==> src/rtl/sd_decimator_if.sv <==
// Sample output handshake between the sigma-delta decimator and its consumer.
// The data width follows the decimation ratio: 2*OSR_LOG2+1 bits.
interface sd_decimator_if #(
  parameter int OSR_LOG2 = 8
);
  localparam int OUT_W = 2 * OSR_LOG2 + 1;

  logic [OUT_W-1:0] sampleData;
  logic             sampleValid;
  logic             sampleReady;

  modport master (
    output sampleData,
    output sampleValid,
    input  sampleReady
  );

  modport slave (
    input  sampleData,
    input  sampleValid,
    output sampleReady
  );
endinterface

==> src/rtl/sd_decimator.sv <==
// Sigma-delta front end: synchronises the external comparator and drives
// the 1-bit feedback DAC. The resulting bitstream is reduced by a sinc^2
// CIC decimator (R = 2^OSR_LOG2), and samples are offered on a valid/ready
// handshake with a sticky overrun flag.
module sd_decimator #(
  parameter int CLK_DIV  = 4,
  parameter int OSR_LOG2 = 8
) (
  input  logic           sysClk,
  input  logic           sysRstb,
  input  logic           enable,
  input  logic           cmpIn,
  output logic           fbOut,
  output logic           overrun,
  sd_decimator_if.master smp
);
  localparam int OUT_W = 2 * OSR_LOG2 + 1;
  localparam int TMR_W = (CLK_DIV > 1) ? $clog2(CLK_DIV) : 1;
  localparam logic [TMR_W-1:0] TMR_LAST = TMR_W'(CLK_DIV - 1);

  logic                sync_q1;
  logic                sync_q2;
  logic [TMR_W-1:0]    timer;
  logic                tick;
  logic [OSR_LOG2-1:0] dec_cnt;
  logic                dec_tick;
  logic                fb_q;
  logic [OUT_W-1:0]    int1;
  logic [OUT_W-1:0]    int2;
  logic [OUT_W-1:0]    int1_next;
  logic                comb1_go;
  logic                comb2_go;
  logic [OUT_W-1:0]    c1;
  logic [OUT_W-1:0]    d1;
  logic [OUT_W-1:0]    d2;
  logic [OUT_W-1:0]    data_q;
  logic                valid_q;
  logic                overrun_q;

  assign tick      = enable && (timer == TMR_LAST);
  assign dec_tick  = tick && (dec_cnt == '1);
  assign int1_next = int1 + OUT_W'(sync_q2);

  // Two-flop synchroniser for the asynchronous comparator output
  always_ff @(posedge sysClk) begin
    if (!sysRstb) begin
      sync_q1 <= 1'b0;
      sync_q2 <= 1'b0;
    end else begin
      sync_q1 <= cmpIn;
      sync_q2 <= sync_q1;
    end
  end

  // Modulator bit timer: one tick every CLK_DIV enabled clocks
  always_ff @(posedge sysClk) begin
    if (!sysRstb) begin
      timer <= '0;
    end else if (enable) begin
      timer <= (timer == TMR_LAST) ? '0 : timer + 1'b1;
    end
  end

  // Feedback bit, integrator pair and decimation counter advance on each tick
  always_ff @(posedge sysClk) begin
    if (!sysRstb) begin
      fb_q    <= 1'b0;
      int1    <= '0;
      int2    <= '0;
      dec_cnt <= '0;
    end else if (tick) begin
      fb_q    <= sync_q2;
      int1    <= int1_next;
      int2    <= int2 + int1_next;
      dec_cnt <= dec_cnt + 1'b1;
    end
  end

  // First comb stage one edge after the decimating tick; runs regardless of enable
  always_ff @(posedge sysClk) begin
    if (!sysRstb) begin
      comb1_go <= 1'b0;
      comb2_go <= 1'b0;
      c1       <= '0;
      d1       <= '0;
    end else begin
      comb1_go <= dec_tick;
      comb2_go <= comb1_go;
      if (comb1_go) begin
        c1 <= int2 - d1;
        d1 <= int2;
      end
    end
  end

  // Second comb stage and output handshake; a sample arriving while the
  // previous one is still held and not being taken is dropped (overrun), but
  // d2 still advances so later samples stay consistent with the bitstream
  always_ff @(posedge sysClk) begin
    if (!sysRstb) begin
      d2        <= '0;
      data_q    <= '0;
      valid_q   <= 1'b0;
      overrun_q <= 1'b0;
    end else begin
      if (valid_q && smp.sampleReady) begin
        valid_q <= 1'b0;
      end
      if (comb2_go) begin
        d2 <= c1;
        if (valid_q && !smp.sampleReady) begin
          overrun_q <= 1'b1;
        end else begin
          data_q  <= c1 - d2;
          valid_q <= 1'b1;
        end
      end
    end
  end

  assign fbOut           = fb_q;
  assign overrun         = overrun_q;
  assign smp.sampleData  = data_q;
  assign smp.sampleValid = valid_q;
endmodule

==> src/flat_wrapper.sv <==
// flat-port wrapper written by rule: the top's interface ports become plain ports
module sd_decimator_flat 
#(
  parameter int CLK_DIV  = 4,
  parameter int OSR_LOG2 = 8
)
  (sysClk, sysRstb, enable, cmpIn, fbOut, overrun, smp_sampleData, smp_sampleValid, smp_sampleReady);
  sd_decimator_if #(.OSR_LOG2(OSR_LOG2)) smp_i ();
  input  logic sysClk;
  input  logic sysRstb;
  input  logic enable;
  input  logic cmpIn;
  output logic fbOut;
  output logic overrun;
  output wire logic [$bits(smp_i.sampleData)-1:0] smp_sampleData;
  output wire logic [$bits(smp_i.sampleValid)-1:0] smp_sampleValid;
  input wire logic [$bits(smp_i.sampleReady)-1:0] smp_sampleReady;
  assign smp_sampleData = smp_i.sampleData;
  assign smp_sampleValid = smp_i.sampleValid;
  assign smp_i.sampleReady = smp_sampleReady;
  sd_decimator #(.CLK_DIV(CLK_DIV), .OSR_LOG2(OSR_LOG2)) u_core (.sysClk(sysClk), .sysRstb(sysRstb), .enable(enable), .cmpIn(cmpIn), .fbOut(fbOut), .overrun(overrun), .smp(smp_i));
endmodule
==> config.mk <==
export PLATFORM = asap7
export DESIGN_NAME = sd_decimator_flat
export DESIGN_NICKNAME = d
export VERILOG_FILES = /design/src/rtl/sd_decimator_if.sv /design/src/rtl/sd_decimator.sv /design/src/flat_wrapper.sv
export SDC_FILE = /design/constraint.sdc
export NUM_CORES = 1
export LEC_CHECK = 0
export BUFFER_PORTS_ARGS = -buffer_cell BUFx2_ASAP7_75t_R
export CAP_MARGIN = 25
export CORE_UTILIZATION = 55
export CORNER = TC
export CTS_BUF_LIST = BUFx4_ASAP7_75t_R BUFx8_ASAP7_75t_R
export CTS_CLUSTER_SIZE = 10
export DETAILED_ROUTE_END_ITERATION = 10
export PLACE_DENSITY = 0.81
export SLEW_MARGIN = 5
export SYNTH_ARGS = -nofsm -noshare
export SYNTH_HDL_FRONTEND = slang
export SYNTH_SLANG_ARGS = --single-unit
==> constraint.sdc <==
# times in ps, capacitances in fF
create_clock -name sysClk -period 530 [get_ports sysClk]
set_clock_uncertainty 15 [all_clocks]
set_input_delay 0 -clock sysClk [delete_from_list [all_inputs] [get_ports sysClk]]
set_output_delay 0 -clock sysClk [all_outputs]
set_load 2 [all_outputs]
After elaboration in Yosys (flattened, before gate mapping)
Cells that the tools add are included.

Output and inout bits: 20. Input bits: 5. Register bits: 119. Logic and storage cells: 35.

Multiplexer cells: 4. Reductions and logical operators: 7. Eq/ne operators: 2. Add/sub/neg operators: 6. Bitwise logic cells: 1.

Operator list (count): 17-bit subtractor (2); 17-bit by 1-bit adder with 17-bit output (1); 17-bit adder (1); 8-bit by 1-bit adder with 8-bit output (second input constant) (1); 8-bit equality test (second input constant) (1); 1-bit logical AND (4); 2-bit AND reduction (2); 1-bit two-way mux (3); 2-bit by 1-bit adder with 2-bit output (second input constant) (1); 2-bit equality test (second input constant) (1); 2-bit two-way mux (1); 1-bit zero test (1); 1-bit inverter (1).

Longest topological paths before layout
Gate-level depths: netlist of the first run.

Word-level depth: 4. Gate-level depth with buffers: 14. Gate-level depth less buffers: 13.

Least setup slack after synthesis of the first run
No wires, ideal clock.

Path type: register to register. Start: reg u_core.sync_q2. End: reg u_core.int2[15]. Arrival time: 508.5 ps. Stages on the path, launching flop included: 15. Slack: -14.4 ps. Period minus slack after synthesis: 544.4 ps. Path buffers: 1. Required time: 494.0 ps. Setup time: 21.0 ps. Cell sequence: DFFHQNx1 BUFx3 XNOR2x2 OR2x2 FAx1 FAx1 OR2x2 AO221x1 OA211x2 AO211x2 AO21x1 AO21x1 OA211x2 OR5x1 OAI21x1.

Longest elaborated chain between the ends: 2.

Ends and longest elaborated chain: from (decl) (RTL line sd_decimator.sv:22) `logic sync_q2;`; from (signal assigned) (RTL line sd_decimator.sv:51) `sync_q2 <= sync_q1;`; 17-bit by 1-bit adder with 17-bit output (RTL line sd_decimator.sv:42) `assign int1_next = int1 + OUT_W'(sync_q2);`; 17-bit adder (RTL line sd_decimator.sv:74) `int2 <= int2 + int1_next;`; to (signal assigned) (RTL line sd_decimator.sv:74); to (decl) (RTL line sd_decimator.sv:29) `logic [OUT_W-1:0] int2;`.

Every way passes these cells. A chain may end at the register's enable or synchronous reset.

Worst setup path after layout of the first run
Start: reg u_core.int1[0]. End: reg u_core.int2[15].

Longest elaborated chain between the ends: 2.

Ends and longest elaborated chain: from (decl) (RTL line sd_decimator.sv:28) `logic [OUT_W-1:0] int1;`; from (signal assigned) (RTL line sd_decimator.sv:73) `int1 <= int1_next;`; 17-bit by 1-bit adder with 17-bit output (RTL line sd_decimator.sv:42); 17-bit adder (RTL line sd_decimator.sv:74).

Every way passes these cells.

==> results of run 1 <==
==> sequential cells by signal, indices dropped and copies added (netlist names), 2 cells and up <==
name                   flops
u_core.c1                 17
u_core.d1                 17
u_core.d2                 17
u_core.dec_cnt             8
u_core.int1               17
u_core.int2               17
u_core.smp.sampleData     17
u_core.timer               2
==> layout by cell type, fill, tap and decap left out, types with 6 or more instances in the layout <==
cell type	count
OA21x2	25
BUFx2	43
XNOR2x2	64
AO22x1	7
BUFx3	25
AO21x1	44
NOR2x1	20
NOR3x1	6
OR4x1	15
AOI21x1	14
AND4x1	7
BUFx8	16
INVx1	83
OAI21x1	21
NAND2x1	107
AND3x1	39
XOR2x2	29
MAJx2	20
OR3x1	38
AND2x2	63
DFFHQNx1	118
OA211x2	90
OR2x2	29
AO221x1	9
==> per-stage QoR <==
stage | hold WS (ps) | worst slack (ps) | instances | cell area [um2] | setup TNS, ps
after global placement | 7.58 | 4.43 | 1042 | 121 | 0
after detailed placement | 7.79 | -0.454 | 1042 | 121 | -0.454
after floorplan | -8.95 | -7.28 | 946 | 119 | -7.28
after CTS | 0.860 | 1.29 | 1094 | 127 | 0
final | 1.52 | 2.94 | 1097 | 128 | 0
after global routing | 1.07 | -6.98 | 1097 | 128 | -6.98
==> cells in the mapped netlist, drive strengths merged (2+ instances only) <==
| library cell | n |
|---|---|
| AO221 | 9 |
| OAI21 | 21 |
| AND4 | 7 |
| OR4 | 15 |
| OR3 | 38 |
| FA | 4 |
| XNOR2 | 66 |
| OA31 | 2 |
| NOR3 | 6 |
| XOR2 | 29 |
| AOI21 | 14 |
| INV | 83 |
| MAJ | 20 |
| AO32 | 2 |
| OR2 | 29 |
| NAND2 | 107 |
| NOR2 | 20 |
| AO22 | 7 |
| AND5 | 5 |
| DFFHQN | 119 |
| AND3 | 39 |
| OA21 | 25 |
| AOI211 | 4 |
| OR5 | 5 |
| BUF | 59 |
| AO31 | 2 |
| OA211 | 90 |
| AO21 | 45 |
| AO211 | 2 |
| AND2 | 63 |
| NAND3 | 5 |
==> area by class of cell <==
class                   instances  area (um2)  share of cell area, %
multi-input cells             685        76.1                   59.7
flip-flops and latches        119        34.7                   27.2
repair buffers                 70        5.58                   4.38
inverters                      83        3.63                   2.85
well taps                     108        3.15                   2.47
clock buffers                  17        2.90                   2.28
clock inverters                15        1.47                   1.15
==> cell families (layout without fill, tap and decap cells) <==
group	count (synthesis)	after routing	share of synthesized area, %
adders and majority gates	24	24	2.90
AOI/OAI and AO/OA	227	227	22.1
DFF	119	119	29.2
and+or+nand+nor	339	339	26.2
buffers and inverters	142	185	6.73
xor gates and xnor gates	95	95	12.9
==> power groups by stage <==
stage	clock (uW)	combinational, uW	sequential [uW]
floorplan	0	18.3	280
global placement	0	19.5	280
detailed placement	0	19.6	280
CTS	240	21.8	271
global route	250	23.1	271
finish	238	22.0	271
==> per-layer routing <==
| metal | part of all wire, % | track usage [%] |
|---|---|---|
| M4 | 6.3 | 2.51 |
| M2 | 42 | 19.5 |
| M3 | 51 | 17.1 |
| M5 | 1.2 | 1.48 |
| M7 | 0 | 0 |
| M6 | 0 | 0 |
==> worst reg2reg max path, stage delays in order, from the launching register on <==
cell	delay, ps
DFFHQNx1	64
XNOR2x2	46
OR2x2	27
FAx1	34
FAx1	39
AND2x2	32
AO221x1	38
OA211x2	39
AO211x2	28
AO21x2	26
AO21x1	23
OA211x2	39
OR5x1	49
OAI21x1	10
==> how the worst min path moves through the flow <==
stage	to	slack, ps
3_5_place_dp	u_core.sync_q1	8
5_1_grt	u_core.int1[16]	1
4_1_cts	u_core.int1[16]	0.9
2_1_floorplan	u_core.sync_q1	-9
3_3_place_gp	u_core.sync_q1	8
6_report	u_core.int1[16]	2
==> repair_timing <==
item	CTS	global route
setup buffers	1	3
gates cloned	0	0
pin swaps	0	3
gates resized for setup	0	1
endpoints found under the hold margin	34	0
hold buffers	19	0
setup endpoints to repair	2	4
==> summary.md, run 1 <==
| Metric | Value |
|---|---|
| Status | `finished, final reports clean` |
| Slew Viols, Final | `0` |
| Detailed-route via count | `between 7,000 and 8,000` |
| CP top delay family | `compound AO/OA/AOI/OAI gates` |
| Ant. Diodes | `0` |
| Most area-hungry cell type in the Yosys netlist | `DFFHQNx1` |
| Bufs on Longest Clock Path | `2` |
| Fmax | `~1900 MHz` |
| Total grt overflow | `0` |
| Core footprint | `roughly 210 um2` |
| Clock-pin slew on the worst setup and hold paths | `approximately 18 ps` |
| Cell count after synthesis | `approximately 950` |
| Synthesized Nets | `about 960` |
| IO Pins | `25` |
| CP Launch Type | `flop` |
| Initial Util | `a little under three fifths` |
| Sequential Power Share | `51.1%` |
| Fill cells | `about 1,100` |
| Die height | `16.7 um` |
| M3 wire len | `around 950 um` |
| Worst Setup SP | `u_core.int1[0]` |
| Maxcap violations | `0` |
| DR WL/cell | `approximately 1.7 um` |
| Critical Path AT | `~580 ps` |
| Critical path type | `flop to flop` |
| CP Capture Point | `u_core.int2[15]` |
| Lkg Pwr | `0.141 uW` |
| CP max stage delay | `~64 ps` |
| Share of cells above drive strength 1 | `43.7%` |
| R2R depth | `13` |
| Clock Power Share | `44.8%` |
| Final design utilization | `about three fifths` |
| R2r endpoint | `u_core.int2[15]` |
| Max stage delay cell, worst path | `DFFHQNx1` |
| Pwr per Cell Area | `approximately 4200 nW/um2` |
| Worst-path fanout max | `4` |
| Final period util | `between 90 and 100%` |
| Die area | `279 um2` |
| Hold Violations, Final | `0` |
| First-pass GRT wire length | `around 3.2 mm` |
| Num CTS Buffers | `17` |
| Post-synthesis register bit count | `between 100 and 150` |
| Critical path required time | `579 ps` |
| Synthesis-to-finish area growth | `7.39%` |
| Vias in the first global route | `~7,300` |
| Largest cells by area after synthesis | `DFFHQNx1 29%, OA211x2 8.8%, XNOR2x2 8.6%` |
| H-tree levels | `4` |
| I/O Buffers | `24` |
| Post-synthesis area per instance | `around 0.13 um2` |
| Sequential-to-total area share from yosys stat | `between 20 and 30%` |
| TritonRoute pass-1 iters | `4` |
| Drc violations | `0` |
| P_sw | `around 130 uW` |
| Combinational Power Share | `around 4.1%` |
| Area share of the largest cell type after synthesis | `about 29%` |
| R2R Path Start | `u_core.int1[0]` |
| Cell Area, Synth | `119 um2` |
| Slew headroom | `between 30% and 40%` |
| CP Depth | `13` |
| Unrepaired setup endpoints after global routing | `yes` |
| Routed Antenna Nets | `0` |
| Post-synth top flop | `DFFHQNx1` |
| Die width | `around 17 um` |
| Via density | `7.20` |
| Clock net sink count | `between 100 and 150` |
| Final nets | `about 990` |
| # rows | `54` |
| WL M4 | `118 um` |
| FFs w/ async S/R, synth | `0%` |
| Peak VDD IR | `2.05 mV` |
| Post-layout min period | `roughly 530 ps` |
| Gpl congestion | `between 0.5 and 0.6` |
| CP endpoint kind | `flop` |
| Worst Hold Depth | `4` |
| Root buffer cell | `BUFx4` |
| Setup violations, final | `0` |
| Drt first-iter violations | `around 220` |
| Internal power component | `between 300 and 400 uW` |
| Cell variety after synth | `37` |
| CTS tree | `done` |
| R2R Setup Slk | `3 ps` |
| Largest net degree at the start of global routing | `90` |
| Syn. warnings | `1` |
| GRT Util Overall | `8.34%` |
| Power Total | `~530 uW` |
| Sw Ratio | `between 20% and 30%` |
| Worst-skew pair later-pin latency | `about 82 ps` |
| Worst Max-Slew Pin Slew | `192 ps` |
| Detailed placer's ending HPWL | `roughly 1.3 mm` |
| M2 Routed Length | `~780 um` |
| Critical path buffer and inverter count | `0` |
| Hold Crit Class | `primary input to flop` |
| HP Start | `sysRstb` |
| CP cell instances | `XNOR2x2 > OR2x2 > FAx1 > FAx1 > AND2x2 > AO221x1 > OA211x2 > AO211x2 > AO21x2 > AO21x1 > OA211x2 > OR5x1 > OAI21x1` |
| Total wire length | `1.87 mm` |
No activity file was read; power rests on OpenSTA's default activity.
==> inputs of run 2 (changes only) <==
- CORE_ASPECT_RATIO: default -> 0.9
==> run 2 against run 1 <==
  * Highest routed layer unchanged
  * Register-to-register slack improved by 7 ps
  * Combinational power about the same
  * Final area is 0.42% higher
==> summary.md, run 2 (synthesis results as in run 1) <==
| Metric | Value |
|---|---|
| Root buffer cell | `BUFx4 (unchanged)` |
| TritonRoute pass-1 iters | `4 (unchanged)` |
| Worst Max-Slew Pin Slew | `162 ps (was 192 ps)` |
| Worst-path fanout max | `7 (was 4)` |
| Pre-CTS setup slack | `3.19 ps (was -0.454 ps)` |
| GRT Util Overall | `8.31% (was 8.34%)` |
| Vias in the first global route | `7,190 (was 7,333)` |
| CP Launch Type | `flop (unchanged)` |
| Clock-pin slew on the worst setup and hold paths | `16 ps (was 18 ps)` |
| Slew Viols, Final | `0 (unchanged)` |
| Peak VDD IR | `1.57 mV (was 2.05 mV)` |
| Commonest non-fill, non-tap cell in the layout | `DFFHQNx1 (unchanged)` |
| Critical Path AT | `576 ps (about the same)` |
| Slew headroom | `49.4% (was 39.9%)` |
| Hold Crit Class | `primary input to flop (unchanged)` |
| Via density | `7.24 (was 7.20)` |
| CTS tree | `done (unchanged)` |
| Clock net sink count | `119 (unchanged)` |
| Unrepaired setup endpoints after global routing | `yes (unchanged)` |
| Num CTS Buffers | `17 (unchanged)` |
| Total wire length | `1.89 mm (was 1.87 mm)` |
| Routed Antenna Nets | `0 (unchanged)` |
| Pwr per Cell Area | `4190 nW/um2 (was 4160 nW/um2)` |
| Initial Util | `55.8% (was 55.7%)` |
| Detailed placer's ending HPWL | `1.36 mm (was 1.32 mm)` |
| Hold Violations, Final | `0 (unchanged)` |
| Die area | `279 um2 (about the same)` |
| Commonest non-fill, non-tap cells in the layout | `118 x DFFHQNx1, 107 x NAND2x1, 90 x OA211x2 (unchanged)` |
| Final period util | `98.2% (was 99.4%)` |
| Maxcap violations | `0 (unchanged)` |
| First-pass GRT wire length | `3.11 mm (was 3.19 mm)` |
| M3 wire len | `934 um (was 947 um)` |
| # rows | `51 (was 54)` |
| Die width | `17.5 um (was 16.7 um)` |
| Share of cells above drive strength 1 | `44.2% (was 43.7%)` |
| Largest net degree at the start of global routing | `59 (was 90)` |
| DR WL/cell | `1.72 um (was 1.71 um)` |
| Fmax | `1920 MHz (was 1900 MHz)` |
| H-tree levels | `4 (unchanged)` |
| Synthesis-to-finish area growth | `7.85% (was 7.39%)` |
| I/O Buffers | `24 (unchanged)` |
| Detailed-route via count | `7,952 (was 7,893)` |
| Total grt overflow | `0 (unchanged)` |
| Bufs on Longest Clock Path | `2 (unchanged)` |
| Final nets | `994 (was 985)` |
| Fill cells | `1,095 (was 1,079)` |
| Drc violations | `0 (unchanged)` |
| Power Total | `536 uW (was 531 uW)` |
| Critical path required time | `586 ps (was 579 ps)` |
| CP endpoint kind | `flop (unchanged)` |
| IO Pins | `25 (unchanged)` |
| Final WS setup | `9.54 ps (was 2.94 ps)` |
| Hold_ws | `6.42 ps (was 1.52 ps)` |
| Critical path type | `flop to flop (unchanged)` |
| M2 Routed Length | `804 um (was 784 um)` |
| Gpl congestion | `0.561 (was 0.564)` |
| Core footprint | `213 um2 (about the same)` |
| Worst-skew pair later-pin latency | `79 ps (was 82 ps)` |
| Die height | `15.9 um (was 16.7 um)` |
| Status | `finished, final reports clean (unchanged)` |
| Lkg Pwr | `0.143 uW (was 0.141 uW)` |
| Post-layout min period | `520 ps (was 527 ps)` |
| Ant. Diodes | `0 (unchanged)` |
| Drt first-iter violations | `208 (was 223)` |
| Setup violations, final | `0 (unchanged)` |
| WL M4 | `124 um (was 118 um)` |
[run 2: cell count changes in the layout (fill, tap and decap cells not counted), sizes merged]
cell / previous run / this run
BUF: 87 / 101
CKINVDC: 1 / 0
INV: 97 / 92
[run 2: path summary, 6_finish.rpt]
kind	to	cells past startpoint	from	slack, ps
min	u_core.timer[0]	7	enable	6
max reg2reg	u_core.int2[16]	12	u_core.sync_q2	10
min reg2reg	u_core.sync_q2	1	u_core.sync_q1	36
max	u_core.int2[16]	12	u_core.sync_q2	10
[run 2: power by group]
group | switching, uW | internal [uW]
clock | 104 | 138
sequential | 2.42 | 269
combinational | 11.5 | 10.5
total | 118 | 418
[run 2: area by class of cell]
class | count | area (um2) | share of cell area [%]
inverters | 83 | 3.63 | 2.84
multi-input cells | 685 | 76.1 | 59.4
well taps | 102 | 2.97 | 2.32
flip-flops and latches | 119 | 34.7 | 27.1
clock inverters | 9 | 0.598 | 0.467
repair buffers | 79 | 6.36 | 4.96
clock buffers | 22 | 3.70 | 2.89
[run 2: repair_timing]
item                                    CTS  global route
endpoints found under the setup margin    0             2
endpoints found under the hold margin    43             0
setup buffers                             0            10
resized for setup                         0             1
hold buffers                             18             0
[run 2: routing by layer]
metal	share of wire [%]	track usage, %	up-vias
M1	-	-	3321
M2	43	19.5	4362
M3	50	16.9	244
M4	6.6	1.95	25
M5	1.2	1.89	0
M6	0	0	0
M7	0	0	-
[run 2: critical path, stage by stage, from the launching register on]
cell and delay, ps:
DFFHQNx1 64, BUFx3 28, OR5x1 56, BUFx6f 29
XNOR2x2 35, XNOR2x2 36, AO21x1 25, OA211x2 32
OA33x2 42, OA211x2 40, OR3x1 41, AND5x1 31
OR5x1 37
[run 2: stage by stage]
step	cell area [um2]	setup TNS, ps	std cells	utilization [%]
4_1_cts	127	0	1089	59.8
3_3_place_gp	122	0	1040	57.2
3_5_place_dp	122	0	1040	57.2
6_report	128	0	1099	60.2
2_1_floorplan	119	-7.28	946	-
5_1_grt	128	-8.94	1099	60.2
==> inputs of run 3 (changes only) <==
- PLACE_DENSITY: 0.81 -> 0.79
==> run 3 against run 2 <==
  * First-iteration DRC count is 20% lower
  * Global-route usage is 0.060 points higher
  * Non-clock buffer count fell by 6
  * Clock power up 3%
  * Sequential power barely moved
  * Wire length decreased by 1.4%
  * Fmax is 0.92% lower
  * Count of clock-buffer cells in the layout is 1 higher
  * Register-to-register slack worse by 5 ps
  * Critical path type unchanged
==> summary.md, run 3 (synthesis results as in run 1) <==
| Metric | Value |
|---|---|
| Placed cell count | `1,041 (was 1,040)` |
| Initial Util | `55.8% (unchanged)` |
| Worst Max-Slew Pin Slew | `208 ps (was 162 ps)` |
| Clock net sink count | `119 (unchanged)` |
| Ant. Diodes | `0 (unchanged)` |
| Total wire length | `1.86 mm (was 1.89 mm)` |
| Critical Path AT | `581 ps (was 576 ps)` |
| Final nets | `988 (was 994)` |
| CTS tree | `done (unchanged)` |
| I/O Buffers | `24 (unchanged)` |
| CP endpoint kind | `flop (unchanged)` |
| Critical path required time | `585 ps (was 586 ps)` |
| Pwr per Cell Area | `4250 nW/um2 (was 4190 nW/um2)` |
| Slew Viols, Final | `0 (unchanged)` |
| TritonRoute pass-1 iters | `4 (unchanged)` |
| Slew headroom | `34.9% (was 49.4%)` |
| Final period util | `99.1% (was 98.2%)` |
| Hold Violations, Final | `0 (unchanged)` |
| Die width | `17.5 um (unchanged)` |
| Commonest non-fill, non-tap cell in the layout | `DFFHQNx1 (unchanged)` |
| Detailed placer's ending HPWL | `1.37 mm (was 1.36 mm)` |
| Root buffer cell | `BUFx4 (unchanged)` |
| R2R Setup Slk | `5 ps (was 10 ps)` |
| Die area | `279 um2 (unchanged)` |
| H-tree levels | `4 (unchanged)` |
| Fill cells | `1,082 (was 1,095)` |
| Worst Hold Depth | `7 (unchanged)` |
| Via density | `7.14 (was 7.24)` |
| Multi-input gate area | `76.1 um2 (about the same)` |
| Maxcap violations | `0 (unchanged)` |
| R2R depth | `12 (unchanged)` |
| Unrepaired setup endpoints after global routing | `yes (unchanged)` |
| Gpl congestion | `0.550 (was 0.561)` |
| Drc violations | `0 (unchanged)` |
| FF+latch area | `34.7 um2 (unchanged)` |
| Largest net degree at the start of global routing | `67 (was 59)` |
| Final WS setup | `4.68 ps (was 9.54 ps)` |
| Pre-CTS setup slack | `3.73 ps (was 3.19 ps)` |
| Worst-skew pair later-pin latency | `78 ps (was 79 ps)` |
| Fmax | `1900 MHz (was 1920 MHz)` |
| Detailed-route via count | `7,805 (was 7,952)` |
| Post-route cell area | `128 um2 (about the same)` |
| Worst Setup SP | `u_core.sync_q2 (unchanged)` |
| Status | `finished, final reports clean (unchanged)` |
| DP Area | `122 um2 (about the same)` |
| DR WL/cell | `1.70 um (was 1.72 um)` |
| Commonest non-fill, non-tap cells in the layout | `118 x DFFHQNx1, 107 x NAND2x1, 90 x OA211x2 (unchanged)` |
| Peak VDD IR | `1.73 mV (was 1.57 mV)` |
| Hold Crit Class | `primary input to flop (unchanged)` |
| Worst-path fanout max | `11 (was 7)` |
| # rows | `51 (unchanged)` |
| CP Launch Type | `flop (unchanged)` |
| Setup violations, final | `0 (unchanged)` |
| M2 Routed Length | `781 um (was 804 um)` |
| Critical path type | `flop to flop (unchanged)` |
| Core footprint | `213 um2 (unchanged)` |
| Share of cells above drive strength 1 | `43.8% (was 44.2%)` |
| IO Pins | `25 (unchanged)` |
| Die height | `15.9 um (unchanged)` |
| WL M4 | `128 um (was 124 um)` |
| Final design utilization | `60.1% (was 60.2%)` |
| Total grt overflow | `0 (unchanged)` |
| Drt first-iter violations | `166 (was 208)` |
| Routed Antenna Nets | `0 (unchanged)` |
| Clock-pin slew on the worst setup and hold paths | `15 ps (was 16 ps)` |
| R2R Path Start | `u_core.sync_q2 (unchanged)` |
| CP Capture Point | `u_core.int2[16] (unchanged)` |
| Num CTS Buffers | `17 (unchanged)` |
| Synthesis-to-finish area growth | `7.58% (was 7.85%)` |
| Vias in the first global route | `7,168 (was 7,190)` |
| Filler-free cell count of the finished design | `1,093 (was 1,099)` |
| Post-layout min period | `525 ps (was 520 ps)` |
| Lkg Pwr | `0.142 uW (was 0.143 uW)` |
| M3 wire len | `933 um (was 934 um)` |
| GRT Util Overall | `8.36% (was 8.31%)` |
| First-pass GRT wire length | `3.14 mm (was 3.11 mm)` |
| Hold_ws | `7.08 ps (was 6.42 ps)` |
| R2r endpoint | `u_core.int2[16] (unchanged)` |
| Bufs on Longest Clock Path | `2 (unchanged)` |
==> run 3: where the power goes <==
group	total (uW)	switching (uW)	internal [uW]
clock network	249	104	144
logic	21.7	11.3	10.3
registers	272	2.39	269
==> run 3: layout make-up <==
cell class              count  share of cell area (%)
clock buffers              23                    3.04
clock inverters             8                   0.434
inverters                  83                    2.84
multi-input cells         685                    59.5
flip-flops and latches    119                    27.2
well taps                 102                    2.33
repair buffers             73                    4.63
==> run 3: worst min-delay path by stage <==
stage,from,to,slack [ps]
2_1_floorplan,cmpIn,u_core.sync_q1,-9
3_3_place_gp,cmpIn,u_core.sync_q1,8
3_5_place_dp,cmpIn,u_core.sync_q1,8
4_1_cts,enable,u_core.timer[0],4
5_1_grt,enable,u_core.timer[0],4
6_report,enable,u_core.timer[0],7
==> run 3: layer usage <==
| layer | track usage [%] | part of all wire [%] | vias to the layer above |
|---|---|---|---|
| M2 | 19.5 | 42 | 4217 |
| M7 | 0 | 0 | - |
| M4 | 2.36 | 6.9 | 22 |
| M1 | - | - | 3310 |
| M6 | 0 | 0 | 0 |
| M3 | 17.4 | 50 | 256 |
| M5 | 1.17 | 0.91 | 0 |
==> run 3: what timing repair did <==
item                                    4_1_cts  5_1_grt
resized for setup                             1        1
gates cloned                                  0        0
hold endpoints to repair                     13        0
pin swaps                                     0        4
endpoints found under the setup margin        1        2
hold buffers                                 16        0
setup buffers                                 0        5
==> run 3: through the flow <==
step	TNS [ps]	total power [uW]
global placement	0	300
detailed placement	0	300
CTS	0	545
finish	0	542
global route	-4.58	555
floorplan	-7.28	298
==> run 3: critical path, cell delays in order (launching register included) <==
cell and delay [ps]:
DFFHQNx1 63, BUFx3 28, OR5x1 55, BUFx6f 30, XNOR2x2 36, XNOR2x2 36
AO21x1 25, OA211x2 32, OA33x2 42, OA211x2 40, OR3x1 42, AND5x1 32
OR5x1 38
